--- config.mk ---
export PLATFORM = asap7
export DESIGN_NAME = int_to_float_pipe
export DESIGN_NICKNAME = d
export VERILOG_FILES = /design/src/rtl/int_to_float_pipe.sv
export SDC_FILE = /design/constraint.sdc
export NUM_CORES = 1
export LEC_CHECK = 0
export BUFFER_PORTS_ARGS = -buffer_cell BUFx2_ASAP7_75t_R
export CORE_AREA = 1 1 10 10.2
export CORNER = WC
export CTS_CLUSTER_DIAMETER = 10
export DETAILED_ROUTE_END_ITERATION = 12
export DIE_AREA = 0 0 11 11.2
export PLACE_DENSITY_LB_ADDON = 0.1
export SYNTH_ARGS = -nofsm -noshare
export SYNTH_HDL_FRONTEND = slang
export SYNTH_SLANG_ARGS = --single-unit
--- constraint.sdc ---
# times in ps, capacitances in fF
create_clock -name clk -period 1340 [get_ports clk]
set_input_delay 134 -clock clk [delete_from_list [all_inputs] [get_ports clk]]
set_output_delay 134 -clock clk [all_outputs]
set_load 0.5 [all_outputs]
--- src/rtl/int_to_float_pipe.sv ---
// Integer (signed/unsigned, up to 32 bits) to IEEE-754 single converter, round-to-nearest-even, 2-cycle latency.
// Valid/ready on both sides, one result per cycle; a stalled output holds both stages and drops in_ready.
module int_to_float_pipe #(
    parameter int IN_W   = 16,
    parameter bit SIGNED = 1'b1
) (
    input  logic            clk,
    input  logic            rst,
    input  logic [IN_W-1:0] in_data,
    input  logic            in_valid,
    output logic            in_ready,
    output logic [31:0]     out_data,
    output logic            out_inexact,
    output logic            out_valid,
    input  logic            out_ready
);

    typedef struct packed {
        logic            sign;
        logic [IN_W-1:0] mag;
    } s1_t;

    typedef struct packed {
        logic [31:0] data;
        logic        inexact;
    } s2_t;

    logic        r_v1;
    logic        r_v2;
    s1_t         r_s1;
    s2_t         r_s2;

    logic        w_adv1;
    logic        w_adv2;
    logic        w_neg;
    s1_t         w_s1_nxt;
    logic [31:0] w_mag32;
    logic [4:0]  w_msb;
    logic [4:0]  w_shamt;
    logic [31:0] w_norm;
    logic [22:0] w_frac;
    logic        w_guard;
    logic        w_sticky;
    logic        w_rnd;
    logic [23:0] w_frac_rnd;
    logic [7:0]  w_exp;
    s2_t         w_s2_nxt;

    assign w_adv2   = !r_v2 || out_ready;
    assign w_adv1   = !r_v1 || w_adv2;
    assign in_ready = w_adv1;

    // IN_W-bit unsigned magnitude: the most negative input maps to 2^(IN_W-1) without overflow.
    assign w_neg = SIGNED & in_data[IN_W-1];

    always_comb begin
        w_s1_nxt      = '0;
        w_s1_nxt.sign = w_neg;
        w_s1_nxt.mag  = w_neg ? ((~in_data) + IN_W'(1)) : in_data;
    end

    assign w_mag32 = 32'(r_s1.mag);

    always_comb begin
        w_msb = '0;
        for (int i = 0; i < 32; i++) begin
            if (w_mag32[i]) begin
                w_msb = 5'(i);
            end
        end
    end

    // Leading one lands on bit 31; fraction, guard and sticky then sit at fixed positions.
    assign w_shamt    = 5'd31 - w_msb;
    assign w_norm     = w_mag32 << w_shamt;
    assign w_frac     = w_norm[30:8];
    assign w_guard    = w_norm[7];
    assign w_sticky   = |w_norm[6:0];
    assign w_rnd      = w_guard & (w_sticky | w_frac[0]);
    assign w_frac_rnd = {1'b0, w_frac} + {23'd0, w_rnd};
    assign w_exp      = 8'd127 + {3'd0, w_msb} + {7'd0, w_frac_rnd[23]};

    always_comb begin
        w_s2_nxt = '0;
        if (w_norm[31]) begin
            w_s2_nxt.data    = {r_s1.sign, w_exp, w_frac_rnd[22:0]};
            w_s2_nxt.inexact = w_guard | w_sticky;
        end
    end

    always_ff @(posedge clk or posedge rst) begin
        if (rst) begin
            r_v1 <= 1'b0;
            r_v2 <= 1'b0;
            r_s1 <= '0;
            r_s2 <= '0;
        end else begin
            if (w_adv1) begin
                r_v1 <= in_valid;
            end
            if (w_adv1 && in_valid) begin
                r_s1 <= w_s1_nxt;
            end
            if (w_adv2) begin
                r_v2 <= r_v1;
            end
            if (w_adv2 && r_v1) begin
                r_s2 <= w_s2_nxt;
            end
        end
    end

    assign out_valid   = r_v2;
    assign out_data    = r_s2.data;
    assign out_inexact = r_s2.inexact;

endmodule

* Word-level counts from Yosys, hierarchy flattened
Index checks and enable logic that the tools add are counted.
** Word-level totals
- Register bits :: 52
- Output and inout bits :: 35
- Memory bits (read-only) :: 0
- Latch bits :: 0
- Bits of input ports :: 20
- Memories kept :: 0
- Word-level logic and storage cells :: 40
- RAM bits :: 0
** Operators by class
- Multiplexer cells :: 17
- Div/mod/pow operators :: 0
- Reductions and logical operators :: 7
- Bitwise logic cells :: 4
- Add/sub/neg operators :: 5
- Shifts and indexed selects :: 1
- Equal/unequal tests :: 0
- $mul :: 0
- Order comparisons :: 0
** Operators by type and width (number)
- two-way mux 5 bit :: 14
- two-way mux 33 bit :: 1
- << shifter 16 x 5 -> 32 bit :: 1
- adder 23 x 1 -> 24 bit :: 1
- adder 16 x 1 -> 16 bit (second input constant) :: 1
- two-way mux 16 bit :: 1
- NOT 16 bit :: 1
- adder 7 x 5 -> 8 bit (first input constant) :: 1
- adder 8 x 1 -> 8 bit :: 1
- OR reduction 7 bit :: 1
- subtractor 5 bit (first input constant) :: 1
- logical AND 1 bit :: 2
- logical NOT 1 bit :: 2
- logical OR 1 bit :: 2
- bitwise OR 1 bit :: 2
- bitwise AND 1 bit :: 1
- two-way mux 1 bit :: 1

* Longest topological paths before layout
Gate-level depths: netlist of run 1.
- Depth after elaboration :: 23
- Gate-level depth with buffers :: 11
- Depth with buffers taken out :: 8

* Least setup slack after synthesis of run 1
OpenSTA, ideal clock, no wires.
- Kind :: input-to-reg
- Start point :: input in_data[2]
- End point :: register r_s1[15] (netlist bit)
- Stages on the path :: 7
- Arrival :: 563.2 ps
- Path slack :: 738.1 ps
- Path buffers :: 0
- Cells stage by stage :: OR3x1 -> OR3x1 -> OR3x1 -> OR3x1 -> OR5x2 -> OR5x2 -> OAI21x1
** Between the ends
- Word-level cells in the longest chain between the ends :: 3
** Ends and longest elaborated chain
- from (decl) :: line 9 : input logic [IN_W-1:0] in_data,
- NOT 16 bit :: line 59 : w_s1_nxt.mag = w_neg ? ((~in_data) + IN_W'(1)) : in_data;
- adder 16 x 1 -> 16 bit :: line 59
- two-way mux 16 bit :: line 59
- to (signal assigned) :: line 102 : r_s1 <= w_s1_nxt;
- to (decl) :: line 30 : s1_t r_s1;
No other way between the ends.
A chain may end at the register's enable or synchronous reset.

* Worst setup path after layout of run 1
- Start point :: register r_s1[11] (netlist bit)
- End point :: register r_s2, in the netlist out_data[24]
** Between the ends
- Word-level cells in the longest chain between the ends :: 13
** Ends and longest elaborated chain
- two-way mux 5 bit (5 in a row) :: line 67 : if (w_mag32[i]) begin
- subtractor 5 bit :: line 74 : assign w_shamt = 5'd31 - w_msb;
- << shifter 16 x 5 -> 32 bit :: line 75 : assign w_norm = w_mag32 << w_shamt;
- OR reduction 7 bit :: line 78 : assign w_sticky = |w_norm[6:0];
- bitwise OR 1 bit :: line 79 : assign w_rnd = w_guard & (w_sticky | w_frac[0]);
- bitwise AND 1 bit :: line 79
- adder 23 x 1 -> 24 bit :: line 80 : assign w_frac_rnd = {1'b0, w_frac} + {23'd0, w_rnd};
- adder 8 x 1 -> 8 bit :: line 81 : assign w_exp = 8'd127 + {3'd0, w_msb} + {7'd0, w_frac_rnd[23]};
- two-way mux 33 bit * :: line 85 : if (w_norm[31]) begin
- to (signal assigned) :: line 108 : r_s2 <= w_s2_nxt;
- to (decl) :: line 31 : s2_t r_s2;
Every way passes the cells marked *; elsewhere a longest branch is shown, timed or not.

==> flow_summary.toml, run 1 <==
[final_layout]
area_delta_synth_final_pct = 11.0
drive_gt1_frac = 0.346
nFillCells = 454
layout_commonest_cell = "BUFx2"
final_cell_mix = "BUFx2, DFFASRHQNx1, TIEHIx1"
diodes = 0
fin_nets = 467

[yosys]
synth_area_um2 = 49.0
synthArstFlopShare = 1.00
ys_ff_latch = 41
ys.warnings.count = 1
synth_area_leader_cell = "DFFASRHQNx1"
synthTopCellsByArea = "DFFASRHQNx1, OA21x2, NAND2x1"
ys_seq_area_frac = 0.317
syn-instance-count = 384
synth_flop_cell = "DFFASRHQNx1"
yosysTopAreaCellShare = 0.317
syn_area_per_cell_um2 = 0.128
ys_types = 37

[clock_tree]
cts_setup_buffers = 0
clkSinkCount = 41
clk_pin_slew_ps = 59
root_buffer = "BUFx2"
insertion_delay_ps = 81
htreeDepth = 2
cts_resized = 0
numCtsBuffers = 5
cts_max_path_buffers = 2
cts_tree = "built"
cts_hold_buf = 0

[floorplanning]
initial_core_util = 0.614
coreArea_um2 = 79.9
die_h_um = 11.2
die_x_um = 11
die-area_um2 = 123
ios = 55
num_rows = 33

[global_routing]
grt-ovfl-total = 0
grt_usage = 0.0919
grt_pass1_vias = 3300
grt_first_pass_wirelength_um = 1510
grt_max_degree = 42

[worst_setup_path]
arrival_ps = 712
critPathMaxFanout = 23
worstRegToRegCells = 8
r2r_start = "r_s1[11]$_DFFE_PP0P_"
endpoint_kind = "flip-flop"
cp.required_ps = 1419
timing.rr.end = "out_data[24]$_DFFE_PP0P_"
startpoint_type = "flip-flop"
crit_type = "flip-flop to flip-flop"
r2r_slack_ps = 707

[min_path]
min_from = "out_ready"
min_to = "out_valid$_DFFE_PP0P_"
hold_depth = 2
hold_path_class = "input pin to flip-flop"

[routing]
drt_iter0_drc = 45
wl_um = 921
dr_wl_m4_um = 76
viasPerCell = 7.07
firstDrtPassIters = 4
wl_m3_um = 477
num_vias = 3636
drt-m2-wl_um = 335
drc = 0
wire_per_inst_um = 1.79
ant_nets = 0

[status]
outcome = "finished, final reports clean"

[placement]
gp_congestion = 0.561
portBuffers = 45
dp_hpwl_um = 714

[sta]
relSlewSlack = 0.171
slew_violations = 0
period_share = 0.472
timing.hold.ws_ps = 58.2
hold_viol_final = 0
setup_violations = 0
max_clock_freq_mhz = 1580
finClkSkew_ps = 9.20
post-route-min-period_ps = 633
rsz0062_at_grt = "no"
worst_pin_slew_ps = 265
finalSetupTns_ps = 0

[pwr]
power_w = 0.000109
power_density_nw_per_um2 = 1990
ir_worst_vdd_mv = 0.537
leakagePower_nw = 501

[run]
drv_cap = 0
==> synth_stat cells, drive strengths merged (4+ instances only) <==
cell type	instances
AO221	6
OR2	7
OAI22	5
XNOR2	8
AND3	18
OA22	4
OR5	4
OAI21	19
OA21	33
AOI211	5
AO32	4
AOI21	8
DFFASRHQN	41
NAND2	32
AND2	20
AO21	26
XOR2	5
OR3	23
AOI22	4
BUF	39
AND4	7
INV	37
OA211	12
==> sequential cells by signal (all words and copies together) (netlist names) <==
| name | flops |
|---|---|
| out_data | 22 |
| r_s1 | 17 |
| out_valid | 1 |
| r_v1 | 1 |
==> worst max-delay path by stage <==
stage                               startpoint                        to  depth (start not counted)
final                     r_s1[11]$_DFFE_PP0P_  out_data[24]$_DFFE_PP0P_                          8
after global routing      r_s1[11]$_DFFE_PP0P_  out_data[24]$_DFFE_PP0P_                          8
after CTS                 r_s1[11]$_DFFE_PP0P_  out_data[24]$_DFFE_PP0P_                          8
after detailed placement            in_data[1]      r_s1[15]$_DFFE_PP0P_                          8
after global placement              in_data[0]      r_s1[15]$_DFFE_PP0P_                          8
after floorplan                     in_data[2]      r_s1[15]$_DFFE_PP0P_                          7
==> area by class of cell <==
| cell class | count | area (um2) | area share |
|---|---|---|---|
| clock buffer | 8 | 0.846 | 0.0155 |
| inverter | 37 | 1.63 | 0.0300 |
| multi-input combinational | 265 | 28.9 | 0.530 |
| sequential | 41 | 15.5 | 0.286 |
| tap | 66 | 1.92 | 0.0354 |
| tie | 50 | 2.19 | 0.0402 |
| timing repair buffer | 47 | 3.43 | 0.0630 |
==> routing by layer <==
metal	up-vias	global-route usage	part of all wire
M3	206	0.200	0.52
M1	1414	-	-
M2	1978	0.193	0.36
M6	0	0	0
M7	-	0	0
M5	0	0.0251	0.035
M4	38	0.0279	0.083
==> where the power goes <==
group	switching (W)	internal, W	leakage (nW)
logic	0.0000237	0.0000254	383
clock network	0.00000899	0.00000844	14.1
registers	0.00000764	0.0000340	104
total	0.0000403	0.0000678	501
==> metrics by stage <==
stage | setup slack [ps] | area [um2] | instances | util
after floorplan | 738 | 51.1 | 432 | -
after global placement | 692 | 53.6 | 506 | 0.671
after detailed placement | 684 | 53.6 | 506 | 0.671
after CTS | 713 | 54.4 | 514 | 0.681
after global routing | 687 | 54.4 | 514 | 0.681
final | 707 | 54.4 | 514 | 0.681
==> critical path, cell delays in order, from the launching register on <==
cell,delay [ps]
DFFASRHQNx1,168
NAND2x1,35
OA211x2,49
AO21x1,125
AO31x2,86
AO21x1,32
AND4x1,67
INVx1,23
AO22x1,42
==> cells by family after synthesis <==
family,synth area share
XOR/XNOR,0.0428
other,0.00179
AND/OR/NAND/NOR,0.216
AO/OA/AOI/OAI,0.330
buffers and inverters,0.0922
flip-flops,0.317
No activity file was read; power rests on OpenSTA's default activity.
==> run 2: changes to the inputs <==
Settings changed: ABC_AREA set to 1, CORE_AREA 1 1 10 10.2 to 1 1 10.2 10.4, DIE_AREA 0 0 11 11.2 to 0 0 11.2 11.4.
Clock period 1340 ps to 634 ps, I/O delays scaled along.
==> run 2 against run 1 <==
- die area up 3.6%
- non-clock buffer count grew 11
- global-route usage shrank 0.89 points
- combinational power rose to 2.6 times the previous value
- final cell count grew 5.4%
- synthesized cell count is 1.8% higher
- utilization fell by 3.5 points
- worst setup slack got worse by 670 ps
- cell area down 0.54%
- hold slack got worse by 50 ps
- routed wire length down 12%
==> flow_summary.toml, run 2 <==
[routing]
wire_per_inst_um = 1.50
wl_um = 812
dr_wl_m4_um = 54
num_vias = 3234
viasPerCell = 5.97
drt_iter0_drc = 66
ant_nets = 0
drc = 0
wl_m3_um = 421
drt-m2-wl_um = 307
routed.top_layer = "M5"
firstDrtPassIters = 3

[yosys]
synth_flop_cell = "DFFASRHQNx1"
ys_types = 32
syn-instance-count = 391
yosysMostFrequentCell = "INVx1"
syn_area_per_cell_um2 = 0.122
ys_seq_area_frac = 0.325
synthTopCellsByArea = "DFFASRHQNx1, OAI21x1, NOR2x1"
synthArstFlopShare = 1.00
synth_area_um2 = 47.8
synthTopCellsByCount = "INVx1, NOR2x1, OAI21x1"
ys_ff_latch = 41
yosysTopAreaCellShare = 0.325
ys.warnings.count = 1
synth_area_leader_cell = "DFFASRHQNx1"

[pwr]
power_density_nw_per_um2 = 4490
ir_worst_vdd_mv = 1.38
leakagePower_nw = 467

[worst_setup_path]
cp.buffers_inverters = 2
arrival_ps = 647
critPathMaxFanout = 10
cp.required_ps = 688
r2r_start = "r_s1[6]$_DFFE_PP0P_"
crit_type = "flip-flop to flip-flop"
cpPeakStageDelay_ps = 111
cp_slowest_cell = "DFFASRHQNx1"
startpoint_type = "flip-flop"
path_delay_family = "compound AO/OA/AOI/OAI gates"
worstPathCellList = "BUFx2 > INVx2 > OAI21x1 > AOI21x1 > OAI21x1 > AOI21x1 > OAI21x1 > NAND2x2 > NAND2x1 > OAI21x1 > NAND2x1 > AOI21x1 > AND2x2 > AOI21x1"
worstRegToRegCells = 14
endpoint_kind = "flip-flop"
r2r_slack_ps = 41
timing.rr.end = "out_data[20]$_DFFE_PP0P_"

[global_routing]
grt-ovfl-total = 0
grt_max_degree = 27
grt_usage = 0.0830
grt_first_pass_wirelength_um = 1420
grt_pass1_vias = 3206

[sta]
rsz0062_at_grt = "no"
post-route-min-period_ps = 593
period_share = 0.935
relSlewSlack = 0.467
worst_pin_slew_ps = 170
finClkSkew_ps = 8.22
setup_violations = 0
hold_viol_final = 0
slew_violations = 0
max_clock_freq_mhz = 1690
finalSetupTns_ps = 0
timing.hold.ws_ps = 8.14

[final_layout]
final_cell_mix = "INVx1, BUFx2, NOR2x1"
fin_nets = 494
largest_register_ff_count = 22
layout_commonest_cell = "INVx1"
diodes = 0
area_delta_synth_final_pct = 13.2
drive_gt1_frac = 0.215

[clock_tree]
cts_max_path_buffers = 2
clkSinkCount = 41
insertion_delay_ps = 81
numCtsBuffers = 5
cts_resized = 0
cts_tree = "built"
htreeDepth = 2
clk_pin_slew_ps = 57
cts_setup_buffers = 0
root_buffer = "BUFx2"

[placement]
portBuffers = 45
gp_congestion = 0.584
dp_hpwl_um = 680

[min_path]
min_to = "r_s1[0]$_DFFE_PP0P_"
hold_path_class = "input pin to flip-flop"
hold_depth = 2
min_from = "in_data[0]"

[floorplanning]
num_rows = 34
die-area_um2 = 128
die_x_um = 11.2
initial_core_util = 0.571
die_h_um = 11.4
coreArea_um2 = 83.8
ios = 55

[run]
drv_cap = 0

[status]
outcome = "finished, final reports clean"
[run 2: cell count changes in the layout (fill, tap and decap cells not counted), sizes merged, moves of 12 or more]
cell	change
NOR2	+49
INV	+34
OA21	-30
OR3	-19
AOI21	+22
OA211	-12
OAI21	+23
[run 2: power breakdown]
part	switching (W)	internal, W
Combinational	0.0000746	0.0000544
Clock	0.0000189	0.0000121
Sequential	0.0000110	0.0000716
[run 2: per-layer routing]
layer	vias up	track usage
M2	1729	0.184
M3	133	0.172
M6	0	0
M7	-	0
M5	0	0.0264
M4	33	0.0216
M1	1339	-
[run 2: logic make-up after synthesis]
kind of cell,after synthesis,share of synthesized area
xor gates and xnor gates,16,0.0540
and+or+nand+nor,109,0.213
other,2,0.00183
AOI/OAI and AO/OA,123,0.282
DFF,41,0.325
buffers and inverters,100,0.124
[run 2: how the worst max path moves through the flow]
stage,from,endpoint,cells after the start
2_1_floorplan,r_s1[5]$_DFFE_PP0P_,out_data[16]$_DFFE_PP0P_,13
3_3_place_gp,r_s1[6]$_DFFE_PP0P_,out_data[20]$_DFFE_PP0P_,14
3_5_place_dp,r_s1[6]$_DFFE_PP0P_,out_data[20]$_DFFE_PP0P_,14
4_1_cts,r_s1[6]$_DFFE_PP0P_,out_data[21]$_DFFE_PP0P_,14
5_1_grt,r_s1[6]$_DFFE_PP0P_,out_data[21]$_DFFE_PP0P_,14
6_report,r_s1[6]$_DFFE_PP0P_,out_data[20]$_DFFE_PP0P_,14
[run 2: final cells by class]
cell class / count / area (um2)
inverter: 70 / 3.21
clock inverter: 1 / 0.0729
tie: 50 / 2.19
tap: 68 / 1.98
multi-input combinational: 248 / 26.3
sequential: 41 / 15.5
clock buffer: 6 / 0.569
timing repair buffer: 58 / 4.30
fill: 550 / 29.7
[run 2: through the flow]
stage,area (um2),worst slack [ps],std cells,power [W],utilization
global route,54.1,16.0,542,0.000255,0.646
global placement,53.3,58.6,532,0.000213,0.636
finish,54.1,40.9,542,0.000243,0.646
CTS,54.0,43.4,541,0.000245,0.645
floorplan,49.9,104,439,0.000193,-
detailed placement,53.3,52.0,532,0.000214,0.636
[run 2: what timing repair did]
| item | 4_1_cts | 5_1_grt |
|---|---|---|
| hold buffers | 2 | 1 |
| setup endpoints to repair | 0 | 0 |
| hold endpoints to repair | 8 | 1 |
[run 2: worst register-to-register path, stage delays in order, from the launching register on]
cell and delay (ps):
DFFASRHQNx1 111, BUFx2 55, INVx2 21, OAI21x1 22, AOI21x1 20, OAI21x1 21
AOI21x1 19, OAI21x1 69, NAND2x2 63, NAND2x1 40, OAI21x1 31, NAND2x1 25
AOI21x1 16, AND2x2 38, AOI21x1 16
==> run 3: changes to the inputs <==
Settings changed: GPL_ROUTABILITY_DRIVEN set to 1, PLACE_DENSITY set to 0.89, PLACE_DENSITY_LB_ADDON 0.1 to unset.
==> run 3 against run 2 <==
- via count rose by 2.6%
- first-iteration DRC count shrank 1.5%
- sequential power fell by 0.8%
- sequential share of layout area shrank 0.069 points
- critical path depth is 3 lower
- die area is the same
- largest power group unchanged
==> flow_summary.toml, run 3 (synthesis results as in run 2) <==
[clock_tree]
cts_resized = 0
cts_tree = "built"
htreeDepth = 2
root_buffer = "BUFx2"
numCtsBuffers = 5
cts_max_path_buffers = 2
clkSinkCount = 41
insertion_delay_ps = 82
clk_pin_slew_ps = 60

[worst_setup_path]
cp_common_cell = "NOR2x1"
cp_slowest_cell = "DFFASRHQNx1"
endpoint_kind = "flip-flop"
critPathMaxFanout = 7
cpPeakStageDelay_ps = 133
crit_type = "flip-flop to flip-flop"
path_delay_family = "simple AND/OR/NAND/NOR gates"
arrival_ps = 661
cp.buffers_inverters = 2
cp.required_ps = 684
startpoint_type = "flip-flop"
worstPathCellList = "BUFx3 > NAND2x1 > AO21x1 > AOI21x1 > NOR2x1 > OR3x1 > BUFx2 > AND3x1 > AND2x2 > NOR2x1 > OAI22x1"

[placement]
dp_slack_ps = 33.5
portBuffers = 45
dp_hpwl_um = 677
gp_congestion = 0.580
dp.cells = 533
place_area_um2 = 53.3

[final_layout]
final_cell_mix = "INVx1, BUFx2, NOR2x1"
fin_nets = 497
area_delta_synth_final_pct = 13.5
final_cells = 546
drive_gt1_frac = 0.222
largest_register_ff_count = 22
diodes = 0
multi_input_area_um2 = 26.3
regArea_um2 = 15.5
final_area_um2 = 54.3
nFillCells = 488

[sta]
layout_setup_ws_ps = 22.8
relSlewSlack = 0.142
post-route-min-period_ps = 611
worst_pin_slew_ps = 274
slew_violations = 0
rsz0062_at_grt = "no"
finClkSkew_ps = 7.50
finalSetupTns_ps = 0
max_clock_freq_mhz = 1640
period_share = 0.964
hold_viol_final = 0
timing.hold.ws_ps = 7.94
setup_violations = 0

[floorplanning]
die_h_um = 11.4
coreArea_um2 = 83.8
initial_core_util = 0.571
die_x_um = 11.2
die-area_um2 = 128
num_rows = 34
ios = 55

[global_routing]
grt_first_pass_wirelength_um = 1400
grt-ovfl-total = 0
grt_usage = 0.0815
grt_max_degree = 42
grt_pass1_vias = 3222

[routing]
ant_nets = 0
viasPerCell = 6.08
wire_per_inst_um = 1.49
firstDrtPassIters = 3
drc = 0
wl_um = 813
num_vias = 3317
drt_iter0_drc = 65

[pwr]
power_density_nw_per_um2 = 4470
swShare = 0.440
p_comb_frac = 0.542
p_int_w = 0.000135
leakagePower_nw = 466
ir_worst_vdd_mv = 1.71
p_sw_w = 0.000107
clkPwrFrac = 0.120
seqPwrFrac = 0.338

[min_path]
hold_path_class = "input pin to flip-flop"

[run]
drv_cap = 0

[status]
outcome = "finished, final reports clean"
==> run 3: changes by cell type in the layout (fill, tap and decap cells not counted) <==
cell    change
BUFx2       +4
INVx4       +2
BUFx10      -1
BUFx3       +1
BUFx6f      -1
INVx3       -1
==> run 3: what timing repair did <==
item,CTS,global route
hold endpoints to repair,2,1
hold buffers,2,1
setup endpoints to repair,0,3
setup buffers,0,2
==> run 3: path summary, 6_finish.rpt <==
path	from	endpoint	slack [ps]	cells after the start
max in group asynchronous	rst	r_s1[12]$_DFFE_PP0P_	525	2
max	r_s1[6]$_DFFE_PP0P_	out_data[12]$_DFFE_PP0P_	23	11
min reg2reg	out_data[13]$_DFFE_PP0P_	out_data[13]$_DFFE_PP0P_	81	1
max reg2reg	r_s1[6]$_DFFE_PP0P_	out_data[12]$_DFFE_PP0P_	23	11
min in group asynchronous	rst	r_s1[3]$_DFFE_PP0P_	38	2
min	out_ready	out_valid$_DFFE_PP0P_	8	3
==> run 3: power groups by stage <==
stage               combinational (W)  sequential [W]  clock (W)
floorplan                    0.000112       0.0000811          0
detailed placement           0.000130       0.0000839          0
global route                 0.000139       0.0000830  0.0000314
finish                       0.000131       0.0000820  0.0000292
CTS                          0.000131       0.0000823  0.0000297
global placement             0.000128       0.0000835          0
==> run 3: layer usage <==
metal,up-vias,wire length [um],global-route usage
M7,-,0,0
M6,0,0,0
M5,0,28,0.0229
M4,31,64,0.0251
M3,170,435,0.178
M2,1771,285,0.169
M1,1345,-,-
==> run 3: cell type report <==
type	instances	area share
multi-input cells	248	0.484
flip-flops and latches	41	0.286
clock buffers	6	0.00806
clock inverters	2	0.00322
inverters	70	0.0591
well taps	68	0.0365
tie cells	50	0.0403
repair buffers	61	0.0822
==> run 3: stage by stage <==
step                power (W)  utilization
CTS                  0.000243        0.645
global route         0.000253        0.648
global placement     0.000212        0.636
finish               0.000243        0.648
floorplan            0.000193            -
detailed placement   0.000214        0.636
==> run 3: tightest hold or removal path, cell delays in order <==
cell and delay (ps):
BUFx2 19, BUFx2 26, OAI21x1 14
